### config.mk
export PLATFORM = asap7
export DESIGN_NAME = ripple_carry_adder4
export DESIGN_NICKNAME = d
export VERILOG_FILES = /design/src/rtl/ripple_carry_adder4.sv
export SDC_FILE = /design/constraint.sdc
export NUM_CORES = 1
export LEC_CHECK = 0
export ABC_CLOCK_PERIOD_IN_PS = 170
export CAP_MARGIN = 20
export CORE_AREA = 1 1 5.1 5.3
export CORNER = BC
export CTS_CLUSTER_DIAMETER = 25
export DETAILED_ROUTE_END_ITERATION = 7
export DIE_AREA = 0 0 6.1 6.3
export DONT_BUFFER_PORTS = 1
export SLEW_MARGIN = 15
export SYNTH_ARGS = -nofsm -noshare
export SYNTH_HDL_FRONTEND = slang
export SYNTH_SLANG_ARGS = --single-unit
export TNS_END_PERCENT = 50
### constraint.sdc
# times in ps, capacitances in fF
create_clock -name clk -period 170 [get_ports clk]
set_clock_uncertainty 20 [all_clocks]
set_input_delay 17 -clock clk [delete_from_list [all_inputs] [get_ports clk]]
set_output_delay 17 -clock clk [all_outputs]
set_load 0.5 [all_outputs]
### src/rtl/ripple_carry_adder4.sv
// ripple_carry_adder4: registered WIDTH-bit adder built from an explicit chain
// of 1-bit full adders, with carry-in, carry-out and a one-cycle valid strobe.
// Optional feature: define RCA_OVERFLOW_EN to add a registered two's-complement
// signed overflow output.
module ripple_carry_adder4 #(
  parameter int WIDTH = 4
) (
  input  logic             clk,
  input  logic             rst,
  input  logic             in_valid,
  input  logic [WIDTH-1:0] a,
  input  logic [WIDTH-1:0] b,
  input  logic             carry_in,
`ifdef RCA_OVERFLOW_EN
  output logic             overflow,
`endif
  output logic [WIDTH-1:0] s,
  output logic             carry_out,
  output logic             out_valid
);

  // Stage p0: combinational ripple chain straight from the input pins.
  logic [WIDTH-1:0] sum_p0;
  logic             carry_p0;
  logic             carry_msb_in_p0;

  // Ripple the carry bit by bit; a single running variable keeps the chain
  // free of self-referencing vector bits.
  always_comb begin
    logic c;
    sum_p0          = '0;
    carry_msb_in_p0 = carry_in;
    c               = carry_in;
    for (int i = 0; i < WIDTH; i++) begin
      carry_msb_in_p0 = c;
      sum_p0[i]       = a[i] ^ b[i] ^ c;
      c               = (a[i] & b[i]) | (c & (a[i] ^ b[i]));
    end
    carry_p0 = c;
  end

  // Stage p1: result registers. Reset wins over in_valid; with in_valid low
  // the data registers hold so undriven operands cannot disturb them.
  always_ff @(posedge clk) begin
    if (rst) begin
      s         <= '0;
      carry_out <= 1'b0;
      out_valid <= 1'b0;
    end else begin
      out_valid <= in_valid;
      if (in_valid) begin
        s         <= sum_p0;
        carry_out <= carry_p0;
      end
    end
  end

`ifdef RCA_OVERFLOW_EN
  // Signed overflow: carry into the MSB differs from carry out of the MSB.
  always_ff @(posedge clk) begin
    if (rst) begin
      overflow <= 1'b0;
    end else if (in_valid) begin
      overflow <= carry_p0 ^ carry_msb_in_p0;
    end
  end
`else
  logic unused_ok;
  assign unused_ok = carry_msb_in_p0;
`endif

endmodule

==> results.sh, run 1 <==
export IMPL_outcome="complete, no violations"
export IMPL_utilization_pct=34.4
export IMPL_first_iter_violations=4
export IMPL_finalCritPeriodShare_pct=99.2
export IMPL_seq_power_share_pct=46.4
export IMPL_ctsResizeCount=0
export IMPL_grt_use_m2_pct=5.58
export IMPL_p_leak_nw=2.92
export IMPL_r2r_end="s[1]$_SDFFE_PP0P_"
export IMPL_clk_pin_slew_worst_paths_ps=9
export IMPL_rrSetupSlack_ps=66
export IMPL_ys_types=7
export IMPL_ant_nets=0
export IMPL_max_slew_margin_rel_pct=89.6
export IMPL_power_frac_comb_pct=21.2
export IMPL_wl_per_cell_um=1.09
export IMPL_cts_tree="done"
export IMPL_coreArea_um2=16.4
export IMPL_end_kind="register"
export IMPL_drive_gt1_share_pct=37.5
export IMPL_grt_first_pass_wirelength_um=129
export IMPL_cts_buffers=3
export IMPL_synth_seq_cells=6
export IMPL_yosys_area_top_type="DFFHQNx1"
export IMPL_hold_class="input pin to register"
export IMPL_hp_start="a[3]"
export IMPL_drt_pass1_iter_count=2
export IMPL_vias_per_cell=4.30
export IMPL_global_route_usage_m4_pct=4.24
export IMPL_rows=15
export IMPL_nFillCells=90
export IMPL_regArea_um2=1.75
export IMPL_worstSetupPathType="input pin to register"
export IMPL_holdPathEnd="s[3]$_SDFFE_PP0P_"
export IMPL_clock_path_buffers=2
export IMPL_port_buffers=0
export IMPL_reg2reg_from="s[1]$_SDFFE_PP0P_"
export IMPL_crit_path_start_kind="input pin"
export IMPL_period_needed_ps=169
export IMPL_power_density_mw_per_mm2=23000
export IMPL_synth_xor_area_share_pct=0
export IMPL_rsz0062_at_grt="yes"
export IMPL_dieArea_um2=38.4
export IMPL_switching_share_pct=25.3
export IMPL_die_x_um=6.10
export IMPL_final_cells=70
export IMPL_grt_pass1_vias=315
export IMPL_drv_cap=0
export IMPL_yosysSeqAreaShare_pct=41.1
export IMPL_grt_busiest_layer="M2"
export IMPL_cts_max_level=1
export IMPL_drc=0
export IMPL_avgSynthCellArea_um2=0.133
export IMPL_net_switching_power_w=0.0000328
export IMPL_finalMaxSlewViolations=0
export IMPL_finalSetupViolations=0
export IMPL_vdd_ir_drop_max_uv=3050
export IMPL_grt_max_degree=10
export IMPL_nets=58
export IMPL_synth_top_area_share_pct=41.1
export IMPL_insertedDiodeCount=0
export IMPL_hold_viol=0
export IMPL_globalRouteTotalUtil_pct=2.93
export IMPL_synth_comb_area_leader="adder cells"
export IMPL_vias=301
export IMPL_dp_hpwl_um=60.3
export IMPL_routed_wl_um=76
export IMPL_finalInstanceArea_um2=5.64
export IMPL_power_internal_w=0.0000970
export IMPL_synth_adder_area_share_pct=19.2
export IMPL_synth_area_um2=4.26
export IMPL_worstPathRequired_ps=167
export IMPL_worst_slack_ps=1.43
export IMPL_cp_max_fo=1
export IMPL_synthSimpleGateAreaFrac_pct=12.3
export IMPL_r2r_cells=3
export IMPL_synth_compound_area_share_pct=13.7
export IMPL_clk_latency_ps=26
export IMPL_total_power_w=0.000130
export IMPL_syn_instance_count=32
export IMPL_hold_depth=3
export IMPL_placed_area_um2=4.99
export IMPL_place_inst=61
export IMPL_yosysWarnings=1
export IMPL_die_h_um=6.30
export IMPL_area_growth_pct=32.5
export IMPL_clkSinkCount=6
export IMPL_power_frac_clock_pct=32.4
export IMPL_start_util_pct=26.0
export IMPL_fmax_mhz=5930
export IMPL_worstMarginPinSlew_ps=33.4
export IMPL_root_buffer="BUFx2"
export IMPL_m3_usage_pct=3.74
export IMPL_dpl_worst_slack_ps=-32.2
export IMPL_cp_data_arrival_time_ps=166
export IMPL_multi_input_area_um2=1.92
export IMPL_gp_congestion=0.500
export IMPL_syn_nets=48
export IMPL_io_pins=18
export IMPL_ys_top_cells_by_area="DFFHQNx1, FAx1, OA211x2"
export IMPL_grt_overflow_total=0
## sequential cells by signal, indices dropped and copies added, names as in the netlist
name,flops
s,4
carry_out,1
out_valid,1
## layout make-up
| cell class | instances | area share [%] |
|---|---|---|
| clock buffers | 3 | 3.88 |
| inverters | 10 | 7.75 |
| multi-input cells | 15 | 34.1 |
| flip-flops and latches | 6 | 31.0 |
| well taps | 30 | 15.5 |
| repair buffers | 6 | 7.75 |
## critical path, cell delays in order
cell,delay [ps]
FAx1,14
INVx1,12
FAx1,16
INVx1,12
FAx1,17
INVx1,12
FAx1,35
NAND2x1,10
OA211x2,20
## stage by stage
stage	setup TNS [ps]	hold slack [ps]
after floorplan	-33.9	9.11
after global placement	-46.2	1.24
after detailed placement	-49.4	1.37
after CTS	0	0.771
after global routing	-3.51	0.840
final	0	1.44
## how the worst max path moves through the flow
stage	startpoint	slack, ps	endpoint
4_1_cts	b[0]	0.03	s[3]$_SDFFE_PP0P_
6_report	b[0]	1	s[3]$_SDFFE_PP0P_
5_1_grt	b[0]	-4	s[3]$_SDFFE_PP0P_
3_5_place_dp	b[0]	-32	s[3]$_SDFFE_PP0P_
2_1_floorplan	b[0]	-25	s[3]$_SDFFE_PP0P_
3_3_place_gp	b[0]	-31	s[3]$_SDFFE_PP0P_
## cells in the final DEF, fill, tap and decap left out, drive strengths merged
cell    netlist  final
FA            4      4
OA211         5      5
INV          10     10
NAND2         5      5
BUF           1      9
DFFHQN        6      6
AND2          1      1
## repair_timing
action | 4_1_cts | 5_1_grt
hold buffers | 6 | 0
endpoints found under the hold margin | 6 | 0
setup buffers | 0 | 0
setup endpoints to repair | 0 | 1
## power groups by stage
stage	Sequential, W	Clock, W	Combinational, W
after CTS	0.0000602	0.0000427	0.0000277
after global routing	0.0000603	0.0000447	0.0000294
after global placement	0.0000614	0	0.0000221
after floorplan	0.0000613	0	0.0000229
final	0.0000602	0.0000420	0.0000275
after detailed placement	0.0000614	0	0.0000223
## synth_stat cells (all sizes together)
cell type / count
INV: 10
DFFHQN: 6
NAND2: 5
OA211: 5
FA: 4
AND2: 1
BUF: 1
## routing by layer
| metal | vias up | wire [µm] |
|---|---|---|
| M3 | 30 | 27 |
| M5 | 0 | 8 |
| M6 | 0 | 0 |
| M2 | 157 | 24 |
| M1 | 103 | - |
| M4 | 11 | 15 |
| M7 | - | 0 |
## logic make-up (layout without fill, tap and decap cells)
family	count (synthesis)	after routing
compound gates	5	5
buf+inv	11	19
fa+ha+maj	4	4
flops	6	6
simple gates	6	6
(Power assumes the default switching activity.)
==> run 2: changes to the inputs <==
SETUP_SLACK_MARGIN = 2.0   (was not set)
==> results.sh, run 2 (synthesis results as in run 1) <==
export IMPL_dieArea_um2=38.4
export IMPL_crit_path_cell_trace="FAx1 -> INVx1 -> FAx1 -> INVx1 -> FAx1 -> INVx1 -> FAx1 -> NAND2x1 -> OA211x2"
export IMPL_rows=15
export IMPL_insertedDiodeCount=0
export IMPL_globalRouteTotalUtil_pct=3.06
export IMPL_rsz0062_at_grt="yes"
export IMPL_power_density_mw_per_mm2=22400
export IMPL_area_growth_pct=37.7
export IMPL_dp_hpwl_um=60.3
export IMPL_multi_input_area_um2=1.92
export IMPL_gp_congestion=0.500
export IMPL_max_slew_margin_rel_pct=89.5
export IMPL_period_needed_ps=169
export IMPL_vias=297
export IMPL_slowest_delay_ps=35
export IMPL_largest_register_ffs=4
export IMPL_cts_setup_buffers=0
export IMPL_grt_first_pass_wirelength_um=137
export IMPL_root_buffer="BUFx2"
export IMPL_vdd_ir_drop_max_uv=3560
export IMPL_die_x_um=6.10
export IMPL_end_kind="register"
export IMPL_clock_path_buffers=2
export IMPL_regArea_um2=1.75
export IMPL_p_leak_nw=3.06
export IMPL_vias_per_cell=4.07
export IMPL_cts_max_level=1
export IMPL_cp_max_fo=1
export IMPL_finalCritPeriodShare_pct=99.2
export IMPL_start_util_pct=26.0
export IMPL_nets=61
export IMPL_outcome="complete, no violations"
export IMPL_cts_tree="done"
export IMPL_drc=0
export IMPL_io_pins=18
export IMPL_reg_largest_list="s (4), carry_out (1), out_valid (1)"
export IMPL_coreArea_um2=16.4
export IMPL_cp_data_arrival_time_ps=166
export IMPL_finalSetupViolations=0
export IMPL_crit_path_start_kind="input pin"
export IMPL_path_common_cell="FAx1"
export IMPL_clk_latency_ps=26
export IMPL_layout_common_cells="BUFx2, INVx1, DFFHQNx1, NAND2x1, OA211x2"
export IMPL_grt_pass1_vias=334
export IMPL_drt_pass1_iter_count=2
export IMPL_ant_nets=0
export IMPL_wl_per_cell_um=1.10
export IMPL_die_h_um=6.30
export IMPL_worstSetupPathType="input pin to register"
export IMPL_placed_area_um2=4.99
export IMPL_fmax_mhz=5930
export IMPL_worstPathRequired_ps=167
export IMPL_nFillCells=90
export IMPL_grt_overflow_total=0
export IMPL_critPathSlowestCell="FAx1"
export IMPL_grt_max_degree=8
export IMPL_final_common_cell="BUFx2"
export IMPL_finalMaxSlewViolations=0
export IMPL_holdWs_ps=1.34
export IMPL_cts_buffers=3
export IMPL_worstMarginPinSlew_ps=33.4
export IMPL_first_iter_violations=4
export IMPL_hold_viol=0
export IMPL_ctsResizeCount=0
export IMPL_routed_wl_um=80
export IMPL_drive_gt1_share_pct=41.9
export IMPL_drv_cap=0
export IMPL_regMostFlops="s"
export IMPL_hold_class="input pin to register"
export IMPL_clkSinkCount=6
export IMPL_finalInstanceArea_um2=5.86
export IMPL_clk_pin_slew_worst_paths_ps=9
export IMPL_port_buffers=0
run 2: changes by cell type in the layout (fill, tap and decap cells not counted):
| cell | delta |
|---|---|
| BUFx2 | +3 |
run 2: worst max-delay path, delay by kind of cell:
kind / cells / cell delay [ps]
adders and majority gates: 4 / 82
buffers and inverters: 3 / 35
AOI/OAI and AO/OA: 1 / 20
and+or+nand+nor: 1 / 11
run 2: timing repair:
item / in CTS / in global routing
endpoints found under the hold margin: 6 / 0
pin swaps: 0 / 0
endpoints found under the setup margin: 1 / 1
hold buffers: 9 / 0
run 2: layout make-up:
cell class	count	share of cell area, %
clock buffer	3	3.73
timing repair buffer	9	11.2
inverter	10	7.46
sequential	6	29.9
multi-input combinational	15	32.8
tap	30	14.9
run 2: final timing paths:
| check | startpoint | to | slack, ps | cells past startpoint |
|---|---|---|---|---|
| setup / recovery | b[0] | s[3]$_SDFFE_PP0P_ | 1 | 9 |
| setup reg to reg | s[1]$_SDFFE_PP0P_ | s[1]$_SDFFE_PP0P_ | 67 | 3 |
| hold reg to reg | s[3]$_SDFFE_PP0P_ | s[3]$_SDFFE_PP0P_ | 33 | 2 |
| hold / removal | a[3] | s[3]$_SDFFE_PP0P_ | 1 | 3 |
run 2: through the flow:
stage / instances / power [W] / setup TNS, ps / setup slack (ps) / util [%]
5_1_grt: 73 / 0.000136 / -3.34 / -3.34 / 35.7
6_report: 73 / 0.000131 / 0 / 1.31 / 35.7
2_1_floorplan: 32 / 0.0000843 / -33.9 / -24.7 / -
3_5_place_dp: 61 / 0.0000837 / -49.4 / -32.2 / 30.4
4_1_cts: 73 / 0.000132 / 0 / 0.162 / 35.7
3_3_place_gp: 61 / 0.0000835 / -46.2 / -30.7 / 30.4
run 2: power breakdown:
group          internal [W]  switching, W   total, W
sequential        0.0000590    0.00000119  0.0000602
combinational     0.0000157     0.0000129  0.0000286
clock             0.0000234     0.0000188  0.0000422
total             0.0000981     0.0000329   0.000131
run 2: layer usage:
layer	routed length, µm	vias up	track usage [%]
M1	-	109	-
M2	27	141	5.89
M3	28	34	4.07
M4	15	13	4.24
M5	8	0	1.63
M6	0	0	0
M7	0	-	0
==> run 3: changes to the inputs <==
ABC_AREA = 1   (was not set)
PLACE_DENSITY_LB_ADDON = 0.15   (was not set)
==> results.sh, run 3 <==
export IMPL_outcome="complete, no violations"
export IMPL_worstSetupPathType="input pin to register"
export IMPL_insertedDiodeCount=0
export IMPL_net_switching_power_w=0.0000452
export IMPL_die_h_um=6.30
export IMPL_cts_setup_buffers=0
export IMPL_dieArea_um2=38.4
export IMPL_final_common_cell="BUFx2"
export IMPL_dp_hpwl_um=69.6
export IMPL_hold_class="input pin to register"
export IMPL_max_slew_margin_rel_pct=86.3
export IMPL_area_growth_pct=29.3
export IMPL_wl_per_cell_um=0.963
export IMPL_synth_seq_cells=6
export IMPL_ys_types=10
export IMPL_worstPathRequired_ps=166
export IMPL_crit_path_start_kind="input pin"
export IMPL_root_buffer="BUFx2"
export IMPL_cp_max_fo=1
export IMPL_dpl_worst_slack_ps=-26.0
export IMPL_critPathTopFamily="adder cells"
export IMPL_yosysSeqAreaShare_pct=31.4
export IMPL_total_power_w=0.000153
export IMPL_layout_common_cells="BUFx2, DFFHQNx1, INVx4, OAI21x1, NOR2x2"
export IMPL_synth_ff_type="DFFHQNx1"
export IMPL_port_buffers=0
export IMPL_grt_pass1_vias=365
export IMPL_hold_viol=0
export IMPL_period_needed_ps=166
export IMPL_clock_path_buffers=2
export IMPL_cp_data_arrival_time_ps=162
export IMPL_wl_m2_um=25
export IMPL_end_kind="register"
export IMPL_ys_top_cells_by_area="DFFHQNx1, FAx1, NOR2x2"
export IMPL_switching_share_pct=29.5
export IMPL_globalRouteTotalUtil_pct=3.06
export IMPL_largest_register_ffs=4
export IMPL_worstMarginPinSlew_ps=43.7
export IMPL_dr_wl_m4_um=13
export IMPL_worst_slack_ps=3.96
export IMPL_ys_top_cells_by_count="DFFHQNx1, INVx4, NOR2x2, OAI21x1"
export IMPL_path_common_cell="FAx1"
export IMPL_wl_m3_um=34
export IMPL_reg_largest_list="s (4), carry_out (1), out_valid (1)"
export IMPL_drive_gt1_share_pct=62.0
export IMPL_first_iter_violations=2
export IMPL_grt_max_degree=12
export IMPL_yosys_area_top_type="DFFHQNx1"
export IMPL_path_buf_inv=3
export IMPL_seq_power_share_pct=41.3
export IMPL_synth_top_area_share_pct=31.4
export IMPL_clk_pin_slew_worst_paths_ps=9
export IMPL_fmax_mhz=6020
export IMPL_yosysMostFrequentCell="DFFHQNx1"
export IMPL_ant_nets=0
export IMPL_coreArea_um2=16.4
export IMPL_clkSinkCount=6
export IMPL_synth_area_um2=5.57
export IMPL_cts_max_level=1
export IMPL_vias_per_cell=3.69
export IMPL_crit_path_cell_trace="FAx1 -> INVx1 -> FAx1 -> INVx1 -> FAx1 -> INVx1 -> FAx1 -> AND2x4 -> NOR2x2"
export IMPL_drc=0
export IMPL_power_internal_w=0.000108
export IMPL_grt_overflow_total=0
export IMPL_power_frac_clock_pct=27.2
export IMPL_syn_instance_count=37
export IMPL_yosysWarnings=1
export IMPL_critPathSlowestCell="FAx1"
export IMPL_grt_first_pass_wirelength_um=143
export IMPL_clk_latency_ps=26
export IMPL_gp_congestion=0.521
export IMPL_p_leak_nw=4.20
export IMPL_slowest_delay_ps=36
export IMPL_routed_wl_um=77
export IMPL_cts_buffers=3
export IMPL_final_cells=80
export IMPL_vias=295
export IMPL_ctsResizeCount=0
export IMPL_drt_pass1_iter_count=2
export IMPL_place_inst=66
export IMPL_synthArstFlopShare_pct=0
export IMPL_power_frac_comb_pct=31.5
export IMPL_power_density_mw_per_mm2=21200
export IMPL_rsz0062_at_grt="yes"
export IMPL_start_util_pct=34.0
export IMPL_avgSynthCellArea_um2=0.151
export IMPL_finalMaxSlewViolations=0
export IMPL_fin_tns_setup_ps=0
export IMPL_io_pins=18
export IMPL_syn_nets=53
export IMPL_die_x_um=6.10
export IMPL_cts_tree="done"
export IMPL_rows=15
export IMPL_finalSetupViolations=0
export IMPL_nets=68
export IMPL_drv_cap=0
export IMPL_vdd_ir_drop_max_uv=3760
export IMPL_finalCritPeriodShare_pct=97.7
export IMPL_regMostFlops="s"
## run 3: cell count changes after synthesis, moves of 5 or more
cell     before  now
NAND2x1       5    0
INVx4         0    5
OA211x2       5    0
NOR2x2        0    5
INVx1        10    4
OAI21x1       0    5
## run 3: layer usage
metal	vias up	share of wire, %	GRT usage (%)
M3	18	44	5.13
M4	4	17	2.64
M6	0	0	0
M7	-	0	0
M1	123	-	-
M2	150	32	5.34
M5	0	5.2	2.29
## run 3: tightest hold or removal path, cell delays in order
cell and delay, ps:
BUFx2 11, INVx2 4, AND2x2 13, BUFx2 12
## run 3: cell type report
cell class                      count  area, µm²
Clock buffer                        3      0.219
Timing Repair Buffer               11      0.802
Tap cell                           30      0.875
Sequential cell                     6       1.75
Multi-Input combinational cell     20       2.89
Inverter                           10      0.671
Fill cell                         102       9.20
## run 3: final timing paths
path | startpoint | to | slack (ps) | cells past startpoint
setup reg to reg | s[1]$_SDFFE_PP0P_ | s[1]$_SDFFE_PP0P_ | 62 | 4
setup / recovery | b[0] | s[3]$_SDFFE_PP0P_ | 4 | 9
hold / removal | rst | out_valid$_SDFF_PP0_ | 1 | 4
hold reg to reg | s[3]$_SDFFE_PP0P_ | s[3]$_SDFFE_PP0P_ | 30 | 3
## run 3: power by group through the flow
stage	logic (W)	registers (W)	clock network [W]
floorplan	0.0000391	0.0000642	0
global placement	0.0000366	0.0000643	0
detailed placement	0.0000371	0.0000644	0
CTS	0.0000487	0.0000632	0.0000417
global route	0.0000508	0.0000633	0.0000438
finish	0.0000482	0.0000632	0.0000416
## run 3: per-stage QoR
step,utilization (%),hold WS (ps),area [µm²]
finish,43.9,1.41,7.20
global route,43.9,1.59,7.20
CTS,43.9,1.49,7.20
detailed placement,37.7,1.13,6.18
global placement,37.7,0.636,6.18
floorplan,-,7.12,5.57
## run 3: logic make-up (layout without fill, tap and decap cells)
group | Yosys count | in the layout | synth area share, %
AO/OA/AOI/OAI | 5 | 5 | 10.5
AND/OR/NAND/NOR | 11 | 11 | 26.7
flip-flops | 6 | 6 | 31.4
adder cells (fa/ha/maj) | 4 | 4 | 14.7
buffers and inverters | 11 | 24 | 16.8
## run 3: timing repair
action,in CTS,in global routing
endpoints found under the hold margin,6,0
endpoints found under the setup margin,0,1
hold buffers,11,0
